## config.mk

```make
export PLATFORM = asap7
export DESIGN_NAME = i2s_rx
export DESIGN_NICKNAME = d
export VERILOG_FILES = /design/src/rtl/i2s_pkg.sv /design/src/rtl/i2s_sync.sv /design/src/rtl/i2s_rx.sv
export SDC_FILE = /design/constraint.sdc
export NUM_CORES = 1
export LEC_CHECK = 0
export ABC_AREA = 1
export BUFFER_PORTS_ARGS = -buffer_cell BUFx2_ASAP7_75t_R
export CAP_MARGIN = 10
export CORE_ASPECT_RATIO = 1.1
export CORE_MARGIN = 1
export CORE_UTILIZATION = 50
export CORNER = TC
export CTS_BUF_LIST = BUFx4_ASAP7_75t_R
export DETAILED_ROUTE_END_ITERATION = 10
export GPL_TIMING_DRIVEN = 0
export PLACE_DENSITY = 0.77
export SYNTH_ARGS = -nofsm -noshare
export SYNTH_HDL_FRONTEND = slang
export SYNTH_SLANG_ARGS = --single-unit
```

## constraint.sdc

```tcl
# times in ps, capacitances in fF
create_clock -name MasterCLK -period 330 [get_ports MasterCLK]
set_input_delay 0 -clock MasterCLK [delete_from_list [all_inputs] [get_ports MasterCLK]]
set_output_delay 0 -clock MasterCLK [all_outputs]
set_load 1 [all_outputs]
```

## src/rtl/i2s_pkg.sv

```systemverilog
// rtl/i2s_pkg.sv - shared I2S frame constants and receiver state encoding
package i2s_pkg;

  localparam int FRAME_W_DEF     = 32;
  localparam int HALF_W_DEF      = FRAME_W_DEF / 2;
  localparam int SYNC_STAGES_DEF = 2;

  typedef enum logic {
    ST_UNLOCKED  = 1'b0,
    ST_RECEIVING = 1'b1
  } state_e;

endpackage

```

## src/rtl/i2s_sync.sv

```systemverilog
// rtl/i2s_sync.sv - multi-flop synchronizer with per-bit rising-edge detect
module i2s_sync #(
  parameter int WIDTH  = 1,
  parameter int STAGES = 2
) (
  input  logic             clk_i,
  input  logic             rst_ni,
  input  logic [WIDTH-1:0] d_i,
  output logic [WIDTH-1:0] q_o,
  output logic [WIDTH-1:0] rise_o
);

  logic [WIDTH-1:0] stage_q [STAGES];
  logic [WIDTH-1:0] prev_q;

  always_ff @(posedge clk_i or negedge rst_ni) begin
    if (!rst_ni) begin
      for (int i = 0; i < STAGES; i++) stage_q[i] <= '0;
      prev_q <= '0;
    end else begin
      stage_q[0] <= d_i;
      for (int i = 1; i < STAGES; i++) stage_q[i] <= stage_q[i-1];
      prev_q <= stage_q[STAGES-1];
    end
  end

  assign q_o    = stage_q[STAGES-1];
  assign rise_o = stage_q[STAGES-1] & ~prev_q;

endmodule

```

## src/rtl/i2s_rx.sv

```systemverilog
// rtl/i2s_rx.sv - I2S receiver: oversampled bit capture, frame lock, valid/ready output
module i2s_rx
  import i2s_pkg::*;
#(
  parameter int FRAME_W     = FRAME_W_DEF,
  parameter int SYNC_STAGES = SYNC_STAGES_DEF
) (
  input  logic               MasterCLK,
  input  logic               RSTn,
  input  logic               I2S_CLK,
  input  logic               I2S_WS,
  input  logic               I2S_DATA,
  output logic [FRAME_W-1:0] OutData,
  output logic               OutValid,
  input  logic               OutReady,
  output logic               Overrun,
  output logic               FrameErr,
  output logic               Locked
);

  localparam int               HALF_W   = FRAME_W / 2;
  localparam int               CNT_W    = $clog2(FRAME_W);
  localparam logic [CNT_W-1:0] CNT_HALF = CNT_W'(HALF_W);
  localparam logic [CNT_W-1:0] CNT_LAST = CNT_W'(FRAME_W - 1);

  logic       sample;
  logic       ws_s, data_s;
  logic       sclk_level_unused;
  logic [1:0] wd_rise_unused;

  i2s_sync #(.WIDTH(1), .STAGES(SYNC_STAGES)) u_sync_clk (
    .clk_i (MasterCLK),
    .rst_ni(RSTn),
    .d_i   (I2S_CLK),
    .q_o   (sclk_level_unused),
    .rise_o(sample)
  );

  i2s_sync #(.WIDTH(2), .STAGES(SYNC_STAGES)) u_sync_wd (
    .clk_i (MasterCLK),
    .rst_ni(RSTn),
    .d_i   ({I2S_WS, I2S_DATA}),
    .q_o   ({ws_s, data_s}),
    .rise_o(wd_rise_unused)
  );

  state_e               state_q, state_d;
  logic [CNT_W-1:0]     cnt_q, cnt_d;
  logic [FRAME_W-2:0]   shift_q, shift_d;
  logic                 ws_prev_q, ws_prev_d;
  logic [FRAME_W-1:0]   out_data_q, out_data_d;
  logic                 out_valid_q, out_valid_d;
  logic                 overrun_q, overrun_d;
  logic                 frame_err_q, frame_err_d;

  logic ws_rise, ws_fall, receiving;
  logic lock_start, err_rise, err_fall, shift_bit, frame_done;

  // WS edges are judged only against the previously sampled bit, never the raw line
  assign receiving  = (state_q == ST_RECEIVING);
  assign ws_rise    = sample &  ws_s & ~ws_prev_q;
  assign ws_fall    = sample & ~ws_s &  ws_prev_q;
  assign lock_start = ~receiving & ws_fall;
  assign err_rise   = receiving & ws_rise & (cnt_q != CNT_HALF);
  assign err_fall   = receiving & ws_fall & (cnt_q != '0);
  assign shift_bit  = receiving & sample & ~err_rise & ~err_fall;
  assign frame_done = shift_bit & (cnt_q == CNT_LAST);

  always_ff @(posedge MasterCLK or negedge RSTn) begin
    if (!RSTn) begin
      state_q <= ST_UNLOCKED;
    end else begin
      state_q <= state_d;
    end
  end

  always_comb begin
    state_d = state_q;
    case (state_q)
      ST_UNLOCKED:  if (lock_start) state_d = ST_RECEIVING;
      ST_RECEIVING: if (err_rise)   state_d = ST_UNLOCKED;
      default:      state_d = ST_UNLOCKED;
    endcase
  end

  always_comb begin
    Locked = (state_q == ST_RECEIVING);
  end

  always_comb begin
    ws_prev_d = sample ? ws_s : ws_prev_q;
    cnt_d     = cnt_q;
    shift_d   = shift_q;
    // an illegal falling WS edge doubles as the first bit of a fresh frame
    if (lock_start || err_fall) begin
      cnt_d      = CNT_W'(1);
      shift_d    = '0;
      shift_d[0] = data_s;
    end else if (err_rise) begin
      cnt_d   = '0;
      shift_d = '0;
    end else if (shift_bit) begin
      cnt_d   = frame_done ? '0 : cnt_q + 1'b1;
      shift_d = {shift_q[FRAME_W-3:0], data_s};
    end
  end

  always_comb begin
    out_data_d  = out_data_q;
    out_valid_d = out_valid_q;
    overrun_d   = 1'b0;
    frame_err_d = err_rise | err_fall;
    if (frame_done) begin
      if (!out_valid_q || OutReady) begin
        out_data_d  = {shift_q, data_s};
        out_valid_d = 1'b1;
      end else begin
        overrun_d = 1'b1;
      end
    end else if (out_valid_q && OutReady) begin
      out_valid_d = 1'b0;
    end
  end

  always_ff @(posedge MasterCLK or negedge RSTn) begin
    if (!RSTn) begin
      cnt_q       <= '0;
      shift_q     <= '0;
      ws_prev_q   <= 1'b0;
      out_data_q  <= '0;
      out_valid_q <= 1'b0;
      overrun_q   <= 1'b0;
      frame_err_q <= 1'b0;
    end else begin
      cnt_q       <= cnt_d;
      shift_q     <= shift_d;
      ws_prev_q   <= ws_prev_d;
      out_data_q  <= out_data_d;
      out_valid_q <= out_valid_d;
      overrun_q   <= overrun_d;
      frame_err_q <= frame_err_d;
    end
  end

  assign OutData  = out_data_q;
  assign OutValid = out_valid_q;
  assign Overrun  = overrun_q;
  assign FrameErr = frame_err_q;

endmodule
```

### Word-level counts from Yosys, hierarchy flattened

Index checks and enable logic that the tools add are counted.
W data, S select, Z words.

* bits in registers: 80
* bits of input ports: 6
* output and inout port bits: 36
* word-level logic and storage cells: 62

* add/subtract/negate cells: 1
* equal/unequal tests: 3
* mux-type cells: 15
* bitwise gates (word level): 21
* reduce and logical (&&, ||, !) cells: 9

Operators with widths (number)
* $mux W31: 3
* $mux W5: 4
* $and A1 B1 Y1: 14
* $mux W1: 7
* $not A1 Y1: 6
* $add A5 B1 Y5 const B: 1
* $eq A5 B5 Y1 const B: 1
* $ne A5 B5 Y1 const B: 1
* $reduce_bool A5 Y1: 1
* $reduce_and A2 Y1: 2
* $reduce_bool A3 Y1: 1
* $logic_or A1 B1 Y1: 2
* $ne A2 B1 Y1 const B: 1
* $pmux W1 S2: 1
* $reduce_bool A2 Y1: 1
* $logic_and A1 B1 Y1: 1
* $logic_not A1 Y1: 1
* $or A1 B1 Y1: 1

### Longest topological paths before layout

Gate-level depths: netlist of run 1.

* depth after elaboration: 14
* depth in mapped cells: 9
* depth with buffers taken out: 8

### Cells and area by module

A second synthesis of run 1 with hierarchy kept.

* cells, all modules: 381
* area, all modules: 61.732 um^2

Modules (own cells, without submodules)
* i2s_rx: instances 1, cells each 356, area an instance 57.168 um^2, sequential area each 27.673 um^2
* i2s_sync at u_sync_wd: instances 1, cells each 17, area an instance 3.076 um^2, sequential area each 2.274 um^2
* i2s_sync at u_sync_clk: instances 1, cells each 8, area an instance 1.487 um^2, sequential area each 1.137 um^2

### Worst setup path after synthesis of run 1

No wires, ideal clock.

* path kind: flip-flop to flip-flop
* from: register cnt_q[0]
* to: register out_data_q[10] (netlist: OutData[10])
* setup time: 21.7 ps
* arrival: 269.2 ps
* required time: 308.3 ps
* path slack: 39.2 ps
* stages on the path, launching flop included: 10
* path buffers: 1
* period minus slack after synthesis: 290.8 ps
* path through: DFFASRHQNx1 -> NOR2x2 -> NAND2x2 -> NOR2x2 -> NAND3x1 -> INVx2 -> NAND2x2 -> BUFx6f -> OAI21x1 -> NAND2x2

* longest elaborated chain between the ends: 7
* elaborated cells between the ends (all ways): 11
* those cells by class: eq/ne (2); bitwise (7); reduce/logical (2)

Ends and longest elaborated chain
* from (decl): line i2s_rx.sv:48 `logic [CNT_W-1:0] cnt_q, cnt_d;`
* from (signal assigned): line i2s_rx.sv:135 `cnt_q <= cnt_d;`
* $ne A5 B5 Y1: line i2s_rx.sv:64 `assign err_rise = receiving & ws_rise & (cnt_q != CNT_HALF);`
* $and A1 B1 Y1: line i2s_rx.sv:64
* $not A1 Y1: line i2s_rx.sv:66 `assign shift_bit = receiving & sample & ~err_rise & ~err_fall;`
* $and A1 B1 Y1 (2 in a row): line i2s_rx.sv:66
* $and A1 B1 Y1 (*): line i2s_rx.sv:67 `assign frame_done = shift_bit & (cnt_q == CNT_LAST);`
* $reduce_and A2 Y1 (no source line) (*)
* to (signal assigned): line i2s_rx.sv:138 `out_data_q <= out_data_d;`
* to (decl): line i2s_rx.sv:51 `logic [FRAME_W-1:0] out_data_q, out_data_d;`

Every way passes the cells marked *; elsewhere a longest branch is shown, timed or not.
A chain may end at the register's enable or synchronous reset.

### Worst setup path after layout of run 1

* from: register cnt_q[0]
* to: register out_data_q[24] (netlist: OutData[24])

The elaborated chain is that of the path after synthesis.

==> run summary, run 1 <==
Reg2Reg Depth - 9
Worst R2R Setup Slack - 18 ps
Final ANT Viol Nets - 0
Number of global-route vias before repair - 3365
CTS Buf Count - 9
Clock Skews - 4.62 ps
Worst Setup End Kind - flip-flop
Slowest CP cell - DFFASRHQNx1
Max Fclk - 3210 MHz
Synth unique cells - 27
WP data required - 376 ps
H-tree levels - 3
Period minus WS final - 312 ps
Placed Cells incl. Taps - 566
Synth top area cells - DFFASRHQNx1, NAND2x2, OAI22x1
Final Cycle Share - 94.5%
Die height - 13.7 µm
Die width - 12.6 µm
CP max FO - 10
Core area - 119 µm²
Top cell type's share of synthesized area - 49.0%
Row count - 42
CTS tree - done
Reg2Reg Capture Point - OutData[24]
Area growth, synth to finish - 20.3%
Max-Cap Viols - 0
# IOs - 42
Initial DRT Pass Iterations - 3
Setup_tns - 0 ps
Yosys warns - 1
Critical path type - flip-flop to flip-flop
Wire per inst - 1.49 µm
Worst R2R Start - cnt_q[0]
Via density - 5.77
Pre-CTS setup slack - 18.4 ps
Final worst slack - 18.1 ps
Status - completed
Largest net degree at the start of global routing - 32
Hold Path Class - primary input to async pin
Clock Path Buffers - 2
Total grt overflow - 0
First-pass GRT wire length - 1550 µm
Slew @ Worst Pin - 85.2 ps
Sink Count - 80
Endpoints failing setup - 0
Vias - 3477
Max-slew headroom - 73.4%
Crit path DAT - 358 ps
Starting density of the core - 51.8%
Post-route non-filler standard cell count - 603
Unrepaired setup endpoints after global routing - no
Total Wirelength - 900 µm
Static leakage - 54.5 nW
Number of buffers added on ports - 41
Postcts setup bufs - 0
Clock Latency Late Sink - 63 ps
CP Launch Type - flip-flop
Post-synth top area cell - DFFASRHQNx1
Power Total - 0.000530 W
Post-CTS Hold Fix Bufs - 20
Pwr dens - 7120 nW/µm²
Total global-route track usage - 6.91%
Nets@finish - 520
Mean Syn Cell Area - 0.172 µm²
PostCTS Resize Cnt - 0
Slew Limit Fails - 0
Peak VDD IR - 2.98 mV
Slowest cell delay on critical path - 85 ps
DRC Markers - 0
Placer Congestion - 0.533
Register bit total from synthesis - 80
Root Driver - BUFx4
Most common cell on crit path - NAND2x2
Share of cells above drive strength 1 - 31.6%
Critical Path, Cell by Cell - NOR2x2 > NAND2x2 > NOR2x2 > NAND3x1 > INVx2 > NAND2x2 > BUFx6f > OAI21x1 > NAND2x2
Mapped Cells - 360
Final hold vios - 0
Die area - 172 µm²
DPL Wire Length - 654 µm
Synthesized area - 61.9 µm²
DR iter-0 viols - 67
Seq/Total Area, Yosys - 49.0%
Ant. Diodes - 0
Clock-pin slew on the worst setup and hold paths - 24 ps
## final cells by class
class / instances / area [µm²]
Timing Repair Buffer: 64 / 5.16
Buffer: 19 / 2.67
Inverter: 79 / 3.59
Tie cell: 80 / 3.50
Multi-Input combinational cell: 181 / 25.2
Sequential cell: 80 / 30.3
Tap cell: 84 / 2.45
Fill cell: 607 / 45.0
Clock inverter: 4 / 0.277
Clock buffer: 12 / 1.22
## report_power, final
part / switching (W) / internal [W]
logic: 0.0000789 / 0.0000501
clock network: 0.0000962 / 0.0000692
registers: 0.0000317 / 0.000204
## layout by cell type (no fill, tap or decap), types with 3 or more instances in the layout
cell / count
INVx3: 3
OAI21x1: 34
BUFx3: 4
AND2x2: 6
DFFASRHQNx1: 80
BUFx6f: 3
NOR2x1: 8
BUFx12f: 4
INVx1: 74
BUFx2: 69
NAND2x1: 12
NAND3x1: 23
INVx2: 4
NAND3x2: 11
OAI22x1: 30
NAND2x2: 36
TIEHIx1: 80
AOI21x1: 4
AO21x1: 6
NOR2x2: 5
BUFx16f: 3
BUFx4: 12
## cells in the mapped netlist, drive strengths merged
| library cell | instances |
|---|---|
| AND3 | 2 |
| AO21 | 6 |
| NOR2 | 13 |
| NAND2 | 48 |
| NAND3 | 34 |
| OAI22 | 30 |
| INV | 79 |
| AOI22 | 1 |
| AND2 | 6 |
| TIEHI | 1 |
| NOR3 | 1 |
| AOI21 | 4 |
| OR2 | 1 |
| DFFASRHQN | 80 |
| XOR2 | 1 |
| OAI21 | 34 |
| BUF | 19 |
## worst max path at each step
stage | endpoint | cells after the start | from
2_1_floorplan | OutData[10] | 9 | cnt_q[0]
3_3_place_gp | OutData[13] | 9 | cnt_q[0]
3_5_place_dp | OutData[28] | 9 | cnt_q[0]
4_1_cts | OutData[31] | 9 | cnt_q[0]
5_1_grt | OutData[10] | 9 | cnt_q[0]
6_report | OutData[24] | 9 | cnt_q[0]
## metal layers
metal / up-vias / wire (µm) / global-route usage [%]
M7: - / 0 / 0
M6: 0 / 0 / 0
M5: 0 / 24 / 2.14
M4: 34 / 58 / 2.22
M3: 117 / 483 / 14.8
M2: 1982 / 332 / 14.6
M1: 1344 / - / -
## kinds of logic (layout without fill, tap and decap cells)
| kind of cell | after synthesis | count (layout) | share of synthesized area [%] |
|---|---|---|---|
| and+or+nand+nor | 105 | 105 | 25.2 |
| AOI/OAI and AO/OA | 75 | 75 | 15.3 |
| DFF | 80 | 80 | 49.0 |
| xor gates and xnor gates | 1 | 1 | 0.259 |
| other | 1 | 80 | 0.0707 |
| buffers and inverters | 98 | 178 | 10.1 |
## sequential cells by signal, summed over array words and instances (netlist names), 2 cells and up
name	count
OutData	32
cnt_q	5
shift_q	31
u_sync_wd.q_o	2
u_sync_wd.stage_q	2
## per-stage QoR
| step | utilization [%] | area [µm²] | hold slack, ps |
|---|---|---|---|
| finish | 62.3 | 74.4 | 5.70 |
| global route | 62.3 | 74.4 | 6.89 |
| CTS | 62.3 | 74.4 | 1.05 |
| detailed placement | 59.8 | 71.4 | 5.48 |
| global placement | 59.3 | 70.8 | 5.44 |
| floorplan | - | 65.3 | -21.2 |
## worst max-delay path, delay by kind of cell (launching register included)
kind	cells	cell delay, ps
simple gates	6	144
flops	1	85
buf+inv	2	45
compound gates	1	16
(Power assumes the default switching activity.)
==> run 2, diff against run 1 <==
--- a/config.mk
+++ b/config.mk
@@ -16,6 +16,7 @@
 export DETAILED_ROUTE_END_ITERATION = 10
 export GPL_TIMING_DRIVEN = 0
 export PLACE_DENSITY = 0.77
+export REMOVE_ABC_BUFFERS = 1
 export SYNTH_ARGS = -nofsm -noshare
 export SYNTH_HDL_FRONTEND = slang
 export SYNTH_SLANG_ARGS = --single-unit
==> run summary, run 2 (synthesis gave the netlist of run 1 again) <==
Commonest cells after routing, fill and taps aside - DFFASRHQNx1, TIEHIx1, INVx1
Worst Setup End Kind - flip-flop
Slowest CP cell - DFFASRHQNx1
Initial DRT Pass Iterations - 2 (-1)
DPL Wire Length - 648 µm (-0.92%)
Seq pwr share - 42.2% (-2.3 points)
Die height - 13.7 µm (unchanged)
Vias - 3574 (+2.8%)
Row count - 42 (unchanged)
CTS tree - done
Max-Cap Viols - 0 (unchanged)
Starting density of the core - 51.8% (unchanged)
M2 wire length - 337 µm (+1.5%)
Via density - 5.89 (+2.1%)
Crit-path leading delay family - simple AND/OR/NAND/NOR gates
Pint - 0.000329 W (+1.9%)
Placed Cells incl. Taps - 555 (-1.9%)
Max Used Layer - M5
DP Area - 70.2 µm² (-1.7%)
H-tree levels - 3 (unchanged)
Worst R2R Start - u_sync_clk.prev_q
Area growth, synth to finish - 21.7%
Clock Latency Late Sink - 63 ps (about the same)
DRC Markers - 0 (unchanged)
Die area - 172 µm² (unchanged)
# IOs - 42 (unchanged)
Hold Path Class - primary input to flip-flop
DR iter-0 viols - 82 (+22%)
CP Launch Type - flip-flop
First-pass GRT wire length - 1640 µm (+5.8%)
Final Cycle Share - 94.6% (+0.098 points)
Hold Path Origin - I2S_CLK
Reg2Reg Depth - 7 (-2)
Clock-pin slew on the worst setup and hold paths - 23 ps (-2 ps)
Worst R2R Setup Slack - 18 ps (about the same)
Logic gate share of total power - 29.4% (+5.1 points)
WL M3 - 503 µm (+4.1%)
Peak VDD IR - 3.30 mV (+11%)
Critical Path, Cell by Cell - NAND3x2 > NOR2x2 > NAND2x2 > NAND2x2 > NOR2x2 > NAND3x1 > NAND2x2
Endpoints failing setup - 0 (unchanged)
Placer Congestion - 0.506 (-5.0%)
Root Driver - BUFx4
Largest net degree at the start of global routing - 35 (+9.4%)
Slew Limit Fails - 0 (unchanged)
Final hold vios - 0 (unchanged)
Worst Hold Depth - 5
Clk pwr share - 28.4% (-2.8 points)
Share of cells above drive strength 1 - 32.9% (+1.3 points)
Ant. Diodes - 0 (unchanged)
Utilization after layout - 63.1% (+0.73 points)
WP data required - 375 ps (-2 ps)
Period minus WS final - 312 ps (+0.324 ps)
Number of global-route vias before repair - 3506 (+4.2%)
Core area - 119 µm² (unchanged)
Post-route non-filler standard cell count - 607 (+0.66%)
Slew @ Worst Pin - 195 ps (+110 ps)
Wire per inst - 1.58 µm (+6.0%)
Total Wirelength - 960 µm (+6.7%)
Nets@finish - 525 (+0.96%)
Sw power - 0.000212 W (+2.7%)
CP max FO - 16 (+6)
Pwr dens - 7190 nW/µm² (+1.0%)
Crit path DAT - 357 ps (about the same)
Reg2Reg Capture Point - OutData[27]
Final ANT Viol Nets - 0 (unchanged)
Clock Path Buffers - 2 (unchanged)
Static leakage - 55.6 nW (+2.0%)
Most common cell on crit path - NAND2x2
Status - completed
Layout Cell Area excl Fill - 75.3 µm² (+1.2%)
Total global-route track usage - 7.33% (+0.42 points)
Crit path buffers/inverters - 0 (-2)
Sink Count - 80 (unchanged)
Die width - 12.6 µm (unchanged)
Switching share of power - 39.2% (+0.17 points)
Max-slew headroom - 39.1% (-34 points)
Critical path type - flip-flop to flip-flop
Hold endpoint - u_sync_clk.stage_q[1]
CTS Buf Count - 9 (unchanged)
Total grt overflow - 0 (unchanged)
Number of buffers added on ports - 41 (unchanged)
Clock Skews - 3.70 ps (-0.919 ps)
Unrepaired setup endpoints after global routing - no
Max Fclk - 3200 MHz (-0.10%)
Slowest cell delay on critical path - 80 ps (-5 ps)
M4 WL - 90 µm (+55%)
Max FFs per register - 32 (unchanged)
==> run 2: cell count changes in the layout (fill, tap and decap cells not counted), moves of 2 or more <==
cell | before | now
BUFx4 | 12 | 10
BUFx2 | 69 | 61
NAND2x2 | 36 | 40
BUFx10 | 0 | 5
NAND2x1 | 12 | 9
BUFx3 | 4 | 8
BUFx12f | 4 | 0
BUFx6f | 3 | 10
==> run 2: how the worst max path moves through the flow <==
stage | slack, ps | from | depth (start not counted) | end
3_5_place_dp | -66 | Locked | 8 | OutData[2]
3_3_place_gp | -186 | OutValid | 4 | OutData[29]
2_1_floorplan | -123 | OutValid | 4 | OutData[0]
6_report | 18 | u_sync_clk.prev_q | 7 | OutData[27]
4_1_cts | 0.1 | cnt_q[2] | 9 | shift_q[10]
5_1_grt | 5 | u_sync_clk.prev_q | 7 | OutData[29]
==> run 2: layer usage <==
metal,global-route usage (%),vias up
M1,-,1354
M2,15.3,1985
M3,15.6,202
M4,2.56,33
M5,2.44,0
M6,0,0
M7,0,-
==> run 2: worst register-to-register path, stage delays in order, from the launching register on <==
cell,delay (ps)
DFFASRHQNx1,80
NAND3x2,41
NOR2x2,23
NAND2x2,25
NAND2x2,22
NOR2x2,58
NAND3x1,31
NAND2x2,16
==> run 2: layout make-up <==
type | instances | area (µm²)
inverter | 79 | 3.59
sequential | 80 | 30.3
clock inverter | 5 | 0.321
timing repair buffer | 86 | 8.27
tap | 84 | 2.45
fill | 562 | 44.1
tie | 80 | 3.50
multi-input combinational | 183 | 25.8
clock buffer | 10 | 1.02
==> run 2: repair_timing <==
action / in CTS / in global routing
hold endpoints to repair: 32 / 1
cloned: 2 / 0
setup endpoints to repair: 55 / 35
setup buffers: 13 / 2
gates resized for setup: 5 / 1
hold buffers: 19 / 1
pin swaps: 6 / 2
==> run 2: per-stage QoR <==
step | TNS, ps | total power [W] | hold slack [ps] | setup slack (ps)
final | 0 | 0.000542 | 4.16 | 17.8
after global routing | 0 | 0.000560 | 0.559 | 5.10
after global placement | -9592 | 0.000357 | 5.44 | -186
after detailed placement | -2318 | 0.000372 | 5.51 | -65.7
after CTS | 0 | 0.000540 | 1.16 | 0.106
after floorplan | -6257 | 0.000340 | -21.2 | -123
==> run 2: power groups by stage <==
stage	Sequential, W	Combinational [W]	Clock, W
after floorplan	0.000239	0.000102	0
after global placement	0.000241	0.000116	0
after detailed placement	0.000241	0.000131	0
after CTS	0.000228	0.000157	0.000155
after global routing	0.000230	0.000167	0.000163
final	0.000228	0.000159	0.000154
==> run 3, diff against run 2 <==
--- a/config.mk
+++ b/config.mk
@@ -17,6 +17,7 @@
 export GPL_TIMING_DRIVEN = 0
 export PLACE_DENSITY = 0.77
 export REMOVE_ABC_BUFFERS = 1
+export SETUP_SLACK_MARGIN = 40.0
 export SYNTH_ARGS = -nofsm -noshare
 export SYNTH_HDL_FRONTEND = slang
 export SYNTH_SLANG_ARGS = --single-unit
==> run summary, run 3 (synthesis gave the netlist of run 1 again) <==
FF/Latch Area - 30.3 µm² (unchanged)
Starting density of the core - 51.8% (unchanged)
Fillers - 546 (-2.8%)
Number of global-route vias before repair - 3511 (+0.14%)
WL M3 - 536 µm (+6.6%)
Switching share of power - 39.1% (-0.091 points)
Max Used Layer - M5
Worst Setup End Kind - flip-flop
Logic gate share of total power - 31.2% (+1.8 points)
Sw power - 0.000218 W (+2.7%)
Critical path type - flip-flop to flip-flop
Total Wirelength - 1000 µm (+4.5%)
Via density - 5.89 (about the same)
Max-Cap Viols - 0 (unchanged)
Clock Latency Late Sink - 64 ps (+2 ps)
Slew @ Worst Pin - 170 ps (-24.9 ps)
Crit path buffers/inverters - 1 (+1)
Number of buffers added on ports - 41 (unchanged)
Pre-CTS setup slack - -65.7 ps (unchanged)
Final Cycle Share - 87.5% (-7.1 points)
CTS Buf Count - 9 (unchanged)
Total global-route track usage - 7.42% (+0.086 points)
Initial DRT Pass Iterations - 4 (+2)
Wire per inst - 1.62 µm (+2.1%)
Total grt overflow - 0 (unchanged)
Max FFs per register - 32 (unchanged)
Share of cells above drive strength 1 - 35.4% (+2.5 points)
Slowest CP cell - DFFASRHQNx1
Largest net degree at the start of global routing - 35 (unchanged)
Row count - 42 (unchanged)
CTS tree - done
Die area - 172 µm² (unchanged)
DPL Wire Length - 648 µm (unchanged)
Hold Path Origin - I2S_CLK
Max-slew headroom - 46.9% (+7.8 points)
H-tree levels - 3 (unchanged)
Crit-path leading delay family - simple AND/OR/NAND/NOR gates
Power Total - 0.000557 W (+2.9%)
Reg2Reg Capture Point - OutData[1]
Post-route non-filler standard cell count - 621 (+2.3%)
Die height - 13.7 µm (unchanged)
Nets@finish - 539 (+2.7%)
Endpoints failing setup - 0 (unchanged)
Clock Skews - 5.02 ps (+1.31 ps)
First-pass GRT wire length - 1660 µm (+1.2%)
Crit path DAT - 336 ps (-21 ps)
Worst Hold Depth - 5 (unchanged)
Status - completed
Critical Path, Cell by Cell - NAND2x2 > NOR2x2 > NAND2x2 > AOI22x1 > NAND2x2 > BUFx6f > OAI21x1 > NAND2x2
Clk pwr share - 27.6% (-0.8 points)
M4 WL - 96 µm (+6.7%)
Final ANT Viol Nets - 0 (unchanged)
Commonest cells after routing, fill and taps aside - DFFASRHQNx1, TIEHIx1, INVx1
M2 wire length - 346 µm (+2.7%)
Hold Path Class - primary input to flip-flop
Vias - 3657 (+2.3%)
CP Launch Type - flip-flop
Static leakage - 60.3 nW (+8.4%)
DRC Markers - 0 (unchanged)
Unrepaired setup endpoints after global routing - yes
Placed Cells incl. Taps - 555 (unchanged)
Clock-pin slew on the worst setup and hold paths - 23 ps (about the same)
Max Fclk - 3460 MHz (+8.1%)
Final worst slack - 41.3 ps (+23.5 ps)
DR iter-0 viols - 93 (+13%)
Most common cell on crit path - NAND2x2
Multi-input gate area - 26.4 µm² (+2.0%)
Ant. Diodes - 0 (unchanged)
# IOs - 42 (unchanged)
Final hold vios - 0 (unchanged)
CP max FO - 6 (-10)
Slew Limit Fails - 0 (unchanged)
Worst R2R Setup Slack - 41 ps (+24 ps)
WP data required - 377 ps (+3 ps)
Hold endpoint - u_sync_clk.stage_q[1]
Clock Path Buffers - 2 (unchanged)
Die width - 12.6 µm (unchanged)
Peak VDD IR - 3.92 mV (+19%)
Placer Congestion - 0.506 (unchanged)
Seq pwr share - 41.2% (-1.0 points)
Core area - 119 µm² (unchanged)
Reg2Reg Depth - 8 (+1)
Period minus WS final - 289 ps (-23.5 ps)
Root Driver - BUFx4
Slowest cell delay on critical path - 85 ps (+5 ps)
Pwr dens - 7180 nW/µm² (-0.16%)
Pint - 0.000339 W (+3.0%)
Sink Count - 80 (unchanged)
Worst R2R Start - cnt_q[0]
Area growth, synth to finish - 25.5%
[run 3: layout make-up]
cell class                 count  area share, %
clock buffer                  10           1.32
clock inverter                 5          0.413
inverter                      79           4.66
multi-input combinational    183           34.0
sequential                    80           39.1
tap                           84           3.16
tie                           80           4.51
timing repair buffer         100           12.9
[run 3: layer usage]
layer,vias to the layer above,global-route usage (%)
M1,1379,-
M2,2045,15.8
M3,200,16.0
M4,33,2.36
M5,0,2.09
M6,0,0
M7,-,0
[run 3: per-stage QoR]
stage               instance area (µm²)  setup TNS [ps]  hold WS [ps]  utilization, %
floorplan                          62.7           -6257         -21.2               -
finish                             77.6               0          3.66            65.0
global placement                   68.1           -9592          5.44            57.0
global route                       77.6               0         0.719            65.0
detailed placement                 70.2           -2318          5.51            58.8
CTS                                76.1               0          1.16            63.7
[run 3: power groups by stage]
stage	Combinational [W]	Sequential [W]	Clock (W)
after floorplan	0.000102	0.000239	0
after detailed placement	0.000131	0.000241	0
final	0.000174	0.000230	0.000154
after global routing	0.000181	0.000231	0.000163
after CTS	0.000163	0.000229	0.000155
after global placement	0.000116	0.000241	0
[run 3: worst min-delay path, delay by kind of cell]
kind	cells	cell delay [ps]
buffers and inverters	5	83
[run 3: repair_timing]
action,CTS,global route
cloned,2,0
endpoints found under the setup margin,65,47
setup buffers,22,7
hold endpoints to repair,32,1
gates resized for setup,8,10
pin swaps,13,30
hold buffers,19,1
[run 3: worst max-delay path by stage]
stage	startpoint	end	slack, ps	depth (start not counted)
2_1_floorplan	OutValid	OutData[0]	-123	4
3_3_place_gp	OutValid	OutData[29]	-186	4
3_5_place_dp	Locked	OutData[2]	-66	8
4_1_cts	cnt_q[0]	OutData[21]	38	8
5_1_grt	cnt_q[0]	OutData[21]	32	8
6_report	cnt_q[0]	OutData[1]	41	8
